==> config.mk <==
export PLATFORM = asap7
export DESIGN_NAME = sll_iter
export DESIGN_NICKNAME = d
export VERILOG_FILES = /design/src/rtl/sll_pkg.sv /design/src/rtl/sll_stage.sv /design/src/rtl/sll_iter.sv
export SDC_FILE = /design/constraint.sdc
export NUM_CORES = 1
export LEC_CHECK = 0
export ABC_AREA = 1
export BUFFER_PORTS_ARGS = -buffer_cell BUFx4_ASAP7_75t_R
export CAP_MARGIN = 20
export CORE_ASPECT_RATIO = 1.1
export CORE_MARGIN = 1
export CORE_UTILIZATION = 54
export CORNER = TC
export DETAILED_ROUTE_END_ITERATION = 10
export GPL_TIMING_DRIVEN = 0
export HOLD_SLACK_MARGIN = 12.0
export PLACE_DENSITY = 0.8
export SYNTH_ARGS = -nofsm -noshare
export SYNTH_HDL_FRONTEND = slang
export SYNTH_SLANG_ARGS = --single-unit
==> constraint.sdc <==
# times in ps, capacitances in fF
create_clock -name clk -period 300 [get_ports clk]
set_input_delay 0 -clock clk [delete_from_list [all_inputs] [get_ports clk]]
set_output_delay 0 -clock clk [all_outputs]
set_load 2 [all_outputs]
==> src/rtl/sll_pkg.sv <==
// Shared types and sizing for the iterative logical left shifter.
package sll_pkg;

    localparam int unsigned WIDTH  = 32;
    localparam int unsigned SHW    = 5;
    localparam int unsigned STAGEW = $clog2(SHW);
    // Upper operand bits that must all be zero for an in-range shift.
    localparam int unsigned OVW    = WIDTH - SHW;

    typedef enum logic [1:0] {
        StIdle,
        StShift,
        StDone
    } state_e;

endpackage

==> src/rtl/sll_stage.sv <==
// One conditional shift stage: shifts by 2**k when enabled, otherwise passes through.
module sll_stage
    import sll_pkg::*;
(
    input  logic [WIDTH-1:0]  acc_i,
    input  logic              en_i,
    input  logic [STAGEW-1:0] k_i,
    output logic [WIDTH-1:0]  acc_o
);

    logic [WIDTH-1:0] shifted;

    always_comb begin
        shifted = acc_i << (32'd1 << k_i);
        acc_o   = en_i ? shifted : acc_i;
    end

endmodule

==> src/rtl/sll_iter.sv <==
// Multi-cycle logical left shifter: one shift-amount bit per cycle, start/done handshake.
module sll_iter
    import sll_pkg::*;
(
    input  logic             clk,
    input  logic             rst_n,
    input  logic             start,
    input  logic [WIDTH-1:0] A,
    input  logic [WIDTH-1:0] B,
    output logic             busy,
    output logic             done,
    output logic [WIDTH-1:0] res
);

    state_e              state_q, state_d;
    logic [WIDTH-1:0]    acc_q, acc_d;
    logic [WIDTH-1:0]    res_q, res_d;
    logic [STAGEW-1:0]   stage_q, stage_d;
    logic [SHW-1:0]      shamt_q, shamt_d;
    logic [WIDTH-1:0]    stage_out;
    logic                stage_en;

    assign stage_en = shamt_q[stage_q];

    sll_stage u_stage (
        .acc_i (acc_q),
        .en_i  (stage_en),
        .k_i   (stage_q),
        .acc_o (stage_out)
    );

    always_comb begin
        state_d = state_q;
        acc_d   = acc_q;
        res_d   = res_q;
        stage_d = stage_q;
        shamt_d = shamt_q;
        unique case (state_q)
            StIdle, StDone: begin
                if (start) begin
                    acc_d   = A;
                    shamt_d = B[SHW-1:0];
                    stage_d = '0;
                    // Any set bit above the stage range shifts everything out.
                    if (|B[WIDTH-1:SHW]) begin
                        res_d   = '0;
                        state_d = StDone;
                    end else begin
                        state_d = StShift;
                    end
                end else if (state_q == StDone) begin
                    state_d = StIdle;
                end
            end
            StShift: begin
                acc_d   = stage_out;
                stage_d = stage_q + STAGEW'(1);
                if (stage_q == STAGEW'(SHW - 1)) begin
                    res_d   = stage_out;
                    state_d = StDone;
                end
            end
            default: state_d = StIdle;
        endcase
    end

    always_ff @(posedge clk or negedge rst_n) begin
        if (!rst_n) begin
            state_q <= StIdle;
            acc_q   <= '0;
            res_q   <= '0;
            stage_q <= '0;
            shamt_q <= '0;
        end else begin
            state_q <= state_d;
            acc_q   <= acc_d;
            res_q   <= res_d;
            stage_q <= stage_d;
            shamt_q <= shamt_d;
        end
    end

    assign busy = (state_q == StShift);
    assign done = (state_q == StDone);
    assign res  = res_q;

endmodule

==> results.txt, run 1 <==
- Result of the run: finished, violations left
* Failing checks: setup timing
- Netlist area before placement: 98.1 um^2
- DRC violations left: 0
- The most critical setup path has its endpoint at acc_q[24].
* Overall via count from detail_route: 9139
- Dominant synthesized flop cell: DFFASRHQNx1_ASAP7_75t_R
- TritonCTS built the clock tree.
- Top-area cell type share of the netlist area: 28.6%
- Dividing the detail-routed via count by the number of cells gives 7.19.
* Finish-stage setup viols: 64
* DP Worst Slack: -57.5 ps
- The first TritonRoute pass finished after 6 iterations.
- Clock root cell: BUFx4_ASAP7_75t_R
* Cells taking the most area after synthesis: DFFASRHQNx1_ASAP7_75t_R 29%, AOI21x1_ASAP7_75t_R 18%, OAI21x1_ASAP7_75t_R 12%
* Number of instances in the synthesized netlist: 773
- Final wirelength: 3010 um
- Vias in the first global route: 8481
- Global routing usage summed across all routing layers: 15.3%
- Mean instance size in the synthesized netlist: 0.127 um^2
* Worst slew margin relative to its limit: 56.1%
- In the synthesized netlist the async set-or-reset flop fraction comes to 100%.
* Cell accounting for the most synthesized area: DFFASRHQNx1_ASAP7_75t_R
- Part of the Yosys area used for sequential elements: 28.6%
* Data required, critical path: 349 ps
- Path depth of the worst reg2reg path: 12
* Number of inserted filler cells in the final layout: 872
- Post-route design area: 137 um^2
- In this run the static leakage power is 127 nW.
* Area growth from synthesis to final layout: 39.9%
- The number of antenna diodes in the final layout is 0.
- Dividing the final minimum period by the clock period gives 116%.
* Number of synthesis warnings: 1
- Once the floorplan was initialized, standard cells occupied 54.6% of the core.
- Combinational family with the most area after synthesis: compound AO/OA/AOI/OAI gates
* Peak ir drop on the vdd network: 2680 uV
- Routability congestion estimate: 0.647
* Critical setup path kind: flip-flop to flip-flop
* Wire length of the first global-routing pass: 4600 um
* Register bit total from synthesis: 74
- Clock edge transition at the registers on the reported setup and hold paths: 27 ps
- The detail route stage leaves a number of antenna-violating nets equal to 0.
- Max clock buf depth: 2
- Crit. End Element: flip-flop
- The synthesized netlist devotes 0% of its cell area to XOR and XNOR gates.
- The worst register-to-register path begins at stage_q[0].
- Summed over all nets, the half-perimeter wirelength after detailed placement is 2050 um.
* Slack of the worst reg-to-reg path: -49 ps
* Insertion delay of the later-clocked pin in the worst-skew pair: 69 ps
* Overall die height: 16.1 um
- Buffers placed on the I/O ports in this run total 100.
- Ratio of total power to cell area: 5050 mW/mm^2
* H-Tree Level Count: 3
- Die boundary width: 14.9 um
* Basic-gate share of the synthesized area counting and, or, nand and nor cells: 26.6%
- Routed length per instance: 2.37 um
- Area taken by flip-flops and latches: 28.1 um^2
* Area of the die: 240 um^2
- The placed instances occupy a cell area of 116 um^2.
* Min Clock Period, post-route: 349 ps
- The final-report hold violation count was 0.
* Fraction of layout cells with a size suffix above 1: 42.2%
- Fraction of the mapped netlist area in compound gates: 36.4%
- Detailed Route Iter0 Violations: 133
- The tree built by TritonCTS fans out to 74 sinks.
- Nets: 1229
- Critical path data arrival time: 398 ps
* Transition time at the pin with the least slew margin: 140 ps
* Fin. max-slew vios: 0
- Arithmetic-cell share of the synthesized area counting full adders, half adders and majority gates: 0%
- After global routing the overflow that remains totals 0.
* Reg2Reg Capture Point: acc_q[24]
* Critical path fanouts, max: 6
- 101 I/O pins were placed.
- Unrepaired setup endpoints after global routing: yes
- Launching element type of the critical path: flip-flop
- Floorplan Core Area: 180 um^2
- The most critical setup path has its startpoint at stage_q[0].
- The worst hold path belongs to the class input port to flip-flop.
* Number of library cell types mapped by synthesis: 36
* Max-Cap Viols: 0
- The multi-input combinational cells in the finished layout cover a total of 63.8 um^2.
* Upper clock frequency limit: 2.87 GHz
- Clock buffers created by TritonCTS: 9
* Setup clock skew after layout: 5.17 ps
- Entering global routing, the biggest net connects 75 pins.
* Worst Slack Setup Final: -49.0 ps
- Standard-cell row count: 52
==> registers in the layout, summed over array words and instances (netlist names) <==
signal	cells
acc_q	32
state_q	2
shamt_q	5
res	32
stage_q	3
==> layout make-up <==
cell class | count | share of cell area [%]
plain buffers | 51 | 4.51
tie cells | 74 | 2.36
inverters | 71 | 2.57
well taps | 104 | 2.21
repair buffers | 305 | 20.0
flip-flops and latches | 74 | 20.4
clock inverters | 6 | 0.584
multi-input cells | 576 | 46.5
clock buffers | 10 | 0.797
==> cells by family (layout without fill, tap and decap cells) <==
group	Yosys count	in the layout
simple gates	264	264
compound gates	312	312
buf+inv	122	443
flops	74	74
other cells	1	74
==> placed cells by master, fill, tap and decap left out, types with 11 or more instances in the layout <==
cell type and instances:
AND3x1_ASAP7_75t_R 17, BUFx4_ASAP7_75t_R 109, BUFx2_ASAP7_75t_R 173, NAND3x1_ASAP7_75t_R 11
BUFx6f_ASAP7_75t_R 28, DFFASRHQNx1_ASAP7_75t_R 74, OAI21x1_ASAP7_75t_R 99, AO21x1_ASAP7_75t_R 32
AND2x2_ASAP7_75t_R 54, AOI21x1_ASAP7_75t_R 148, BUFx3_ASAP7_75t_R 39, NAND2x2_ASAP7_75t_R 15
NAND2x1_ASAP7_75t_R 47, NOR2x2_ASAP7_75t_R 11, NOR2x1_ASAP7_75t_R 71, TIEHIx1_ASAP7_75t_R 74
INVx1_ASAP7_75t_R 61
==> cell usage after synthesis (2+ instances only) <==
cell and n:
AOI21x1_ASAP7_75t_R 148, INVx1_ASAP7_75t_R 65, OR4x1_ASAP7_75t_R 10, AOI211x1_ASAP7_75t_R 3, OA21x2_ASAP7_75t_R 10, BUFx6f_ASAP7_75t_R 7
AO32x1_ASAP7_75t_R 2, AO21x1_ASAP7_75t_R 36, AND3x4_ASAP7_75t_R 2, DFFASRHQNx1_ASAP7_75t_R 74, BUFx3_ASAP7_75t_R 7, NAND3x1_ASAP7_75t_R 12
OR3x1_ASAP7_75t_R 6, NOR3x1_ASAP7_75t_R 10, BUFx12f_ASAP7_75t_R 2, AND3x1_ASAP7_75t_R 19, AND2x2_ASAP7_75t_R 57, NAND2x2_ASAP7_75t_R 5
BUFx2_ASAP7_75t_R 31, OAI21x1_ASAP7_75t_R 99, INVx2_ASAP7_75t_R 2, AOI22x1_ASAP7_75t_R 10, OAI22x1_ASAP7_75t_R 3, INVx4_ASAP7_75t_R 2
BUFx4f_ASAP7_75t_R 4, NAND2x1_ASAP7_75t_R 57, NOR2x2_ASAP7_75t_R 4, NOR2x1_ASAP7_75t_R 78
==> layer usage <==
metal | GRT usage [%] | share of wire [%] | wire, um | vias up
M7 | 0.237 | 0.066 | 2 | -
M6 | 0.0782 | 0 | 0 | 2
M5 | 3.67 | 3.1 | 93 | 4
M4 | 3.83 | 13 | 383 | 114
M3 | 33.7 | 53 | 1590 | 783
M2 | 32.7 | 31 | 939 | 4933
M1 | - | - | - | 3303
==> where the power goes <==
part           switching, mW  total, mW  leakage [nW]  internal [mW]
logic                  0.124      0.244           112          0.120
registers             0.0226      0.249          12.4          0.227
clock network          0.122      0.199          2.04         0.0771
total                  0.269      0.693           127          0.424
==> worst min-delay path by stage <==
stage,start,cells past startpoint,to,slack [ps]
after floorplan,rst_n,0,acc_q[0],-21
after global placement,B[3],2,shamt_q[3],32
after detailed placement,B[3],2,shamt_q[3],32
after CTS,A[29],6,acc_q[29],12
after global routing,A[0],5,acc_q[0],12
final,A[0],5,acc_q[0],14
==> metrics by stage <==
step	hold WS (ps)	power, mW	setup TNS (ps)	util [%]	instances
after floorplan	-21.2	0.389	-732	-	846
after global placement	32.2	0.442	-2838	64.6	1050
after detailed placement	32.4	0.444	-2943	64.6	1050
after CTS	12.4	0.683	-2015	75.8	1267
after global routing	12.0	0.711	-2943	76.4	1271
final	13.5	0.693	-2392	76.4	1271
==> timing repair <==
item | CTS | global route
hold buffers | 155 | 0
hold endpoints to repair | 112 | 0
setup buffers | 41 | 4
setup endpoints to repair | 66 | 67
pin swaps | 61 | 43
cloned | 5 | 0
==> worst max-delay path, stage by stage, from the launching register on <==
cell	delay [ps]
DFFASRHQNx1_ASAP7_75t_R	65
BUFx12_ASAP7_75t_R	34
NAND2x2_ASAP7_75t_R	20
BUFx3_ASAP7_75t_R	24
OAI22x1_ASAP7_75t_R	12
NAND2x1_ASAP7_75t_R	19
OAI21x1_ASAP7_75t_R	23
NOR2x2_ASAP7_75t_R	21
BUFx6f_ASAP7_75t_R	25
BUFx6f_ASAP7_75t_R	20
AND3x1_ASAP7_75t_R	27
AOI21x1_ASAP7_75t_R	18
AOI21x1_ASAP7_75t_R	15
(Power assumes the default switching activity.)
==> inputs of run 2 (changes only) <==
--- a/config.mk
+++ b/config.mk
@@ -8,14 +8,14 @@
 export ABC_AREA = 1
 export BUFFER_PORTS_ARGS = -buffer_cell BUFx4_ASAP7_75t_R
 export CAP_MARGIN = 20
-export CORE_ASPECT_RATIO = 1.1
-export CORE_MARGIN = 1
+export CORE_ASPECT_RATIO = 1.75
 export CORE_UTILIZATION = 54
 export CORNER = TC
 export DETAILED_ROUTE_END_ITERATION = 10
 export GPL_TIMING_DRIVEN = 0
 export HOLD_SLACK_MARGIN = 12.0
 export PLACE_DENSITY = 0.8
+export SKIP_LAST_GASP = 1
 export SYNTH_ARGS = -nofsm -noshare
 export SYNTH_HDL_FRONTEND = slang
 export SYNTH_SLANG_ARGS = --single-unit
==> run 2 against run 1 <==
The flow still finishes with violations (setup timing). Via count down 1.9%. Highest routed layer is now M5. Critical endpoint is now res[14]. Total power shrank 1.3%. Final cell count increased by 1.8%. Sequential cell count did not move. Critical path type unchanged. Clock power is essentially flat. First-iteration DRC count is 48% lower. Largest cell class unchanged. Register-to-register slack about the same. Maximum frequency is 0.26% lower. Largest power group unchanged. Wire length decreased by 1.3%.
==> results.txt, run 2 (synthesized netlist as in run 1, its figures left out) <==
* Result of the run: finished, violations left
* Failing checks: setup timing
- The worst hold-check slack was 12.3 ps (-1.23 ps).
- The via count normalized by instance count came to 6.93 (-3.7%).
* Clock buffers created by TritonCTS: 9 (unchanged)
- The part of the cycle the worst path needs was 117% (+0.31 points).
- The worst-margin pin slew came to 206 ps (+65.7 ps).
- The insertion delay of the later-clocked pin in the worst-skew pair was 69 ps (about the same).
- The deepest level of the CTS H-tree was 3 (unchanged).
- Min Clock Period, post-route: 350 ps (+0.915 ps)
- Routability congestion estimate: 0.654 (+1.1%)
- The final worst setup slack is -49.9 ps (-0.915 ps).
- Setup clock skew after layout: 5.71 ps (+0.537 ps)
* Die boundary width: 12.2 um (-18%)
* Detailed Route Iter0 Violations: 69 (-48%)
* Final Core Density: 76.5% (+0.13 points)
- Nets: 1226 (-0.24%)
- The path class of the tightest hold or removal check is input port to async pin.
* Peak ir drop on the vdd network: 3350 uV (+25%)
- The maximum number of pins on one net before global-route repair came to 75 (unchanged).
- The max-slew violation total from the final report is 0 (unchanged).
- Number of inserted filler cells in the final layout: 836 (-4.1%)
* DP Worst Slack: -66.1 ps (-8.52 ps)
- Area growth from synthesis to final layout: 39.0%
- The vertical die dimension is 19.8 um (+23%).
* Clock edge transition at the registers on the reported setup and hold paths: 28 ps (about the same)
- The worst setup path is captured at a flip-flop.
* Number of placed instances with taps included: 1076 (+2.5%)
- Clock root cell: BUFx4_ASAP7_75t_R
- Area of the die: 242 um^2 (+0.87%)
- The number of cells traversed by the worst register-to-register path came to 13 (+1).
- Max clock buf depth: 2 (unchanged)
- The total setup violations reported at the end of the flow was 65 (+1.6%).
* Wire length of the first global-routing pass: 4440 um (-3.6%)
- The final total power came to 684 uW (-1.3%).
- The count of antenna diodes in the layout is 0 (unchanged).
- The total overflow reported by the global router is 0 (unchanged).
- Number of iterations in the first detailed-routing pass: 4 (-2)
* Upper clock frequency limit: 2.86 GHz (-0.26%)
* Critical path data arrival time: 410 ps (+12 ps)
- Data required, critical path: 360 ps (+11 ps)
- TritonCTS clock tree: done
- Routed length per instance: 2.30 um (-3.1%)
* Critical setup path kind: flip-flop to flip-flop
- Final Non-Filler Cells: 1294 (+1.8%)
- DRC violations left: 0 (unchanged)
- Max-Cap Viols: 0 (unchanged)
- Detailed Place HPWL: 2140 um (+4.3%)
* Count of port buffers added during placement: 100 (unchanged)
- Global routing usage summed across all routing layers: 14.9% (-0.41 points)
* Worst slew margin relative to its limit: 35.6% (-21 points)
- The leakage power summed over all cells is 123 nW (-2.7%).
* Overall via count from detail_route: 8962 (-1.9%)
* Unrepaired setup endpoints after global routing: yes
- The worst-path maximum fanout came to 6 (unchanged).
- The starting density of the core is 55.1% (+0.46 points).
- Most frequent standard cell in the layout excluding fill and tap cells: BUFx2_ASAP7_75t_R
* Antenna Violating Nets Remaining: 0 (unchanged)
* Vias in the first global route: 8576 (+1.1%)
* Launching element type of the critical path: flip-flop
- In the layout the commonest cells are 178 x BUFx2_ASAP7_75t_R, 148 x AOI21x1_ASAP7_75t_R, 111 x BUFx4_ASAP7_75t_R, 99 x OAI21x1_ASAP7_75t_R.
- Ratio of total power to cell area: 5020 mW/mm^2 (-0.62%)
- The number of core rows was 65 (+25%).
- The final-report hold violation count was 0 (unchanged).
- Final wirelength: 2970 um (-1.3%)
- The fraction of final layout cells with drive strength greater than 1 is 41.4% (-0.84 points).
- The number of I/O pins came to 101 (unchanged).
* Number of clock sinks: 74 (unchanged)
* Floorplan Core Area: 178 um^2 (-0.84%)
==> run 2: cell count changes in the layout (fill, tap and decap cells not counted), moves of 2 or more <==
cell                 change
INVx4_ASAP7_75t_R        +2
BUFx4_ASAP7_75t_R        +2
NAND2x2_ASAP7_75t_R      -3
BUFx6f_ASAP7_75t_R       -9
BUFx2_ASAP7_75t_R        +5
NOR3x2_ASAP7_75t_R       -3
NOR3x1_ASAP7_75t_R       +3
NAND2x1_ASAP7_75t_R      +3
==> run 2: repair_timing <==
| item | in CTS | in global routing |
|---|---|---|
| hold buffers | 156 | 0 |
| pin swaps | 24 | 33 |
| setup endpoints to repair | 65 | 65 |
| setup buffers | 27 | 11 |
| endpoints found under the hold margin | 112 | 0 |
| cloned | 6 | 2 |
==> run 2: final cells by class <==
cell class	instances	area, um^2	share of cell area [%]
Buffer	51	6.27	4.60
Clock buffer	9	0.919	0.674
Clock inverter	7	0.948	0.695
Inverter	71	3.54	2.60
Multi-Input combinational cell	576	63.1	46.3
Sequential cell	74	28.1	20.6
Tap cell	130	3.79	2.78
Tie cell	74	3.24	2.37
Timing Repair Buffer	301	26.3	19.3
Timing Repair inverter	1	0.117	0.0856
==> run 2: per-stage QoR <==
stage | cell area (um^2) | setup TNS, ps
finish | 136 | -2683
global route | 136 | -3079
CTS | 134 | -2103
detailed placement | 117 | -3129
global placement | 117 | -2999
floorplan | 103 | -732
==> run 2: layer usage <==
metal / routed length (um) / global-route usage, % / share of wire [%]
M6: 0 / 0 / 0
M5: 262 / 8.20 / 8.8
M7: 0 / 0 / 0
M2: 786 / 26.1 / 26
M4: 261 / 2.84 / 8.8
M3: 1660 / 34.8 / 56
==> run 2: worst max-delay path, cell delays in order, from the launching register on <==
cell and delay (ps):
DFFASRHQNx1_ASAP7_75t_R 64, BUFx12_ASAP7_75t_R 33, NAND2x2_ASAP7_75t_R 25, NOR2x2_ASAP7_75t_R 23, BUFx6f_ASAP7_75t_R 26, BUFx6f_ASAP7_75t_R 18, NOR2x2_ASAP7_75t_R 12, NOR2x1_ASAP7_75t_R 13
NAND2x1_ASAP7_75t_R 24, NAND3x1_ASAP7_75t_R 20, AOI21x1_ASAP7_75t_R 23, NOR2x1_ASAP7_75t_R 18, AOI22x1_ASAP7_75t_R 25, OAI21x1_ASAP7_75t_R 13
==> run 2: where the power goes <==
part | switching [mW] | internal, mW
Sequential | 0.0232 | 0.227
Combinational | 0.120 | 0.117
Clock | 0.128 | 0.0691
Total | 0.271 | 0.412
==> run 2: path summary, 6_finish.rpt <==
| path | startpoint | end | slack (ps) |
|---|---|---|---|
| hold / removal | rst_n | acc_q[14] | 12 |
| min in group clk | B[12] | state_q[0] | 15 |
| setup / recovery | stage_q[0] | res[14] | -50 |
| hold reg to reg | res[0] | res[0] | 59 |
| max in group asynchronous | rst_n | res[27] | 211 |
| setup reg to reg | stage_q[0] | res[14] | -50 |
==> inputs of run 3 (changes only) <==
--- a/config.mk
+++ b/config.mk
@@ -8,7 +8,7 @@
 export ABC_AREA = 1
 export BUFFER_PORTS_ARGS = -buffer_cell BUFx4_ASAP7_75t_R
 export CAP_MARGIN = 20
-export CORE_ASPECT_RATIO = 1.75
+export CORE_MARGIN = 1
 export CORE_UTILIZATION = 54
 export CORNER = TC
 export DETAILED_ROUTE_END_ITERATION = 10
==> run 3 against run 2 <==
The flow still finishes with violations (setup timing). Non-clock buffer count is 3 lower. Critical path depth did not move. Register-to-register slack about the same. Wire length shrank 3.5%. Sequential power about the same. First-iteration DRC count rose to 2.8 times the previous value. Critical path type unchanged. Critical endpoint is now res[25]. Largest cell class unchanged. Largest power group unchanged.
==> results.txt, run 3 (synthesized netlist as in run 1, its figures left out) <==
- Max-Cap Viols: 0 (unchanged)
- H-Tree Level Count: 3 (unchanged)
- The amount of wire on M3 after detailed routing is 1460 um (-12%).
* DRC violations left: 0 (unchanged)
* Final worst-path cycle share: 117% (about the same)
* Delay contributed by the slowest stage of the critical path: 64 ps (about the same)
- Data required, critical path: 348 ps (-12 ps)
- The power density over cell area is 5000 mW/mm^2 (-0.39%).
- Count of port buffers added during placement: 100 (unchanged)
- The number of buffers inserted during clock tree synthesis came to 9 (unchanged).
- Vias in the first global route: 8387 (-2.2%)
- Power consumption: 676 uW (-1.2%)
- The critical path is of the flip-flop to flip-flop type.
- Length of routed M4 wiring: 394 um (+51%)
- The most numerous cell type found on the critical path is AOI21x1_ASAP7_75t_R.
- Floorplan Core Area: 178 um^2 (-0.16%)
- The tightest slew margin relative to the limit came to 52.4% (+17 points).
- The width of the die came to 15.5 um (+27%).
- Clock root cell: BUFx4_ASAP7_75t_R
- Number of clock sinks: 74 (unchanged)
- Setup repair after global routing could not meet its margin everywhere.
- The per-cell routed wire length is 2.28 um (-0.74%).
- Fraction of layout cells with a size suffix above 1: 41.3% (-0.12 points)
- Worst min path class: input port to flip-flop
* Static leakage: 123 nW (about the same)
- Register share of total power: 36.8% (+0.3 points)
- The count of buffering cells on the critical path with inverters included came to 3 (unchanged).
- Critical path data arrival time: 398 ps (-12 ps)
* Peak ir drop on the vdd network: 2400 uV (-29%)
- Setup clock skew after layout: 4.74 ps (-0.974 ps)
* Final wirelength: 2870 um (-3.5%)
* Fin. max-slew vios: 0 (unchanged)
- Share of power burned in combinational logic: 35.0% (+0.4 points)
- The count of antenna diodes in the layout is 0 (unchanged).
- M2 wire length: 924 um (+18%)
- Gr ovfl total: 0 (unchanged)
- Vias per inst: 7.11 (+2.7%)
- Fraction of power spent switching nets: 39.1% (-0.63 points)
- Commonest cells after routing, fill and taps aside: 178 x BUFx2_ASAP7_75t_R, 148 x AOI21x1_ASAP7_75t_R, 109 x BUFx4_ASAP7_75t_R, 99 x OAI21x1_ASAP7_75t_R
* Cell internal pwr: 412 uW (-0.14%)
- Launching element type of the critical path: flip-flop
- Family of cells with the greatest summed delay on the critical path: compound AO/OA/AOI/OAI gates
- The share of power burned in the clock network is 28.2% (-0.6 points).
* Max clock buf depth: 2 (unchanged)
- The count of routing violations after the opening detailed-route iteration came to 193 (+180%).
- Finish-stage setup viols: 64 (-1.5%)
* Area growth from synthesis to final layout: 37.9%
* Cells traversed along the worst timing path: BUFx12 > NAND2x2 > NOR2x2 > BUFx6f > BUFx12f > NAND2x2 > AOI21x1 > NOR2x1 > NAND2x1 > AOI21x1 > OAI21x1 > AOI21x1 > OAI21x1
* Overall via count from detail_route: 8945 (-0.19%)
- Final hold vios: 0 (unchanged)
* Most frequent standard cell in the layout excluding fill and tap cells: BUFx2_ASAP7_75t_R
- The highest clock rate is 2.86 GHz (about the same).
- For this design, the slowest cell found on the critical path is DFFASRHQNx1_ASAP7_75t_R.
- Worst Slack Setup Final: -50.0 ps (-0.101 ps)
- Overall die height: 15.5 um (-22%)
- The net switching power was 264 uW (-2.7%).
* TritonCTS clock tree: done
* Failing checks: setup timing
- Transition time at the pin with the least slew margin: 152 ps (-53.8 ps)
- The utilization of the core after routing is 76.0% (-0.48 points).
- Detailed Place HPWL: 2010 um (-5.9%)
- The insertion delay of the later-clocked pin in the worst-skew pair is 66 ps (-2 ps).
- Starting Density: 55.2% (+0.086 points)
* Routability congestion estimate: 0.664 (+1.5%)
* Area of the die: 240 um^2 (-0.89%)
- Nets: 1222 (-0.33%)
* Clock edge transition at the registers on the reported setup and hold paths: 27 ps (about the same)
* Min Clock Period, post-route: 350 ps (+0.101 ps)
* Number of iterations in the first detailed-routing pass: 4 (unchanged)
- The number of antenna-violating nets in the routed design is 0 (unchanged).
* Standard-cell row count: 49 (-25%)
* Crit. End Element: flip-flop
- The number of I/O pins is 101 (unchanged).
* Global routing usage summed across all routing layers: 14.6% (-0.35 points)
* Result of the run: finished, violations left
* Critical path fanouts, max: 6 (unchanged)
* Largest net degree at the start of global routing: 75 (unchanged)
- Wire length of the first global-routing pass: 4400 um (-0.92%)
[run 3: changes by cell type in the layout (fill, tap and decap cells not counted), moves of 2 or more]
cell	previous run	this run
BUFx6f_ASAP7_75t_R	19	21
NOR2x1_ASAP7_75t_R	72	70
INVx4_ASAP7_75t_R	4	2
BUFx4_ASAP7_75t_R	111	109
NOR2x2_ASAP7_75t_R	10	12
BUFx3_ASAP7_75t_R	38	33
NAND2x1_ASAP7_75t_R	50	52
NAND2x2_ASAP7_75t_R	12	10
BUFx4f_ASAP7_75t_R	5	8
[run 3: power groups by stage]
stage                     sequential (mW)  clock, mW  combinational [mW]
after global routing                0.249      0.202               0.245
after floorplan                     0.250          0               0.139
final                               0.249      0.191               0.237
after global placement              0.254          0               0.187
after detailed placement            0.254          0               0.189
after CTS                           0.248      0.193               0.230
[run 3: area by class of cell]
| class | instances | area [um^2] |
|---|---|---|
| multi-input cells | 576 | 63.3 |
| fillers | 836 | 42.6 |
| flip-flops and latches | 74 | 28.1 |
| repair buffers | 298 | 26.3 |
| plain buffers | 51 | 6.15 |
| inverters | 71 | 3.53 |
| tie cells | 74 | 3.24 |
| well taps | 98 | 2.86 |
| clock buffers | 10 | 0.991 |
| clock inverters | 6 | 0.816 |
[run 3: worst reg2reg max path: stages, from the launching register on]
cell and delay (ps):
DFFASRHQNx1_ASAP7_75t_R 64, BUFx12_ASAP7_75t_R 32, NAND2x2_ASAP7_75t_R 19, NOR2x2_ASAP7_75t_R 22
BUFx6f_ASAP7_75t_R 27, BUFx12f_ASAP7_75t_R 25, NAND2x2_ASAP7_75t_R 11, AOI21x1_ASAP7_75t_R 20
NOR2x1_ASAP7_75t_R 16, NAND2x1_ASAP7_75t_R 22, AOI21x1_ASAP7_75t_R 18, OAI21x1_ASAP7_75t_R 22
AOI21x1_ASAP7_75t_R 21, OAI21x1_ASAP7_75t_R 16
[run 3: stage by stage]
stage               setup WS (ps)  hold slack (ps)  setup TNS (ps)  instances  area (um^2)
floorplan                   -21.5            -21.2            -732        846          103
finish                      -50.0             14.3           -2512       1258          135
detailed placement          -60.7             32.6           -3061       1044          116
global route                -59.7             13.3           -3012       1258          135
global placement            -58.9             32.2           -2904       1044          116
CTS                         -40.7             12.1           -2036       1251          134
[run 3: path summary, 6_finish.rpt]
| check | from | end | slack [ps] | depth (start not counted) |
|---|---|---|---|---|
| worst min-delay path | A[27] | acc_q[27] | 14 | 6 |
| max in group asynchronous | rst_n | acc_q[26] | 225 | 6 |
| worst max register to register | stage_q[0] | res[25] | -50 | 13 |
| worst max-delay path | stage_q[0] | res[25] | -50 | 13 |
| worst min register to register | acc_q[1] | acc_q[1] | 63 | 1 |
| min in group asynchronous | rst_n | res[7] | 17 | 6 |
[run 3: layer usage]
layer,GRT usage (%),vias to the layer above,part of all wire [%]
M5,3.34,0,3.1
M6,0,0,0
M7,0,-,0
M4,3.75,102,14
M3,30.7,775,51
M1,-,3291,-
M2,32.7,4777,32
[run 3: timing repair]
item	CTS	global route
gates cloned	6	1
hold buffers	154	1
hold endpoints to repair	112	1
setup buffers	31	6
setup endpoints to repair	66	65
pin swaps	45	34
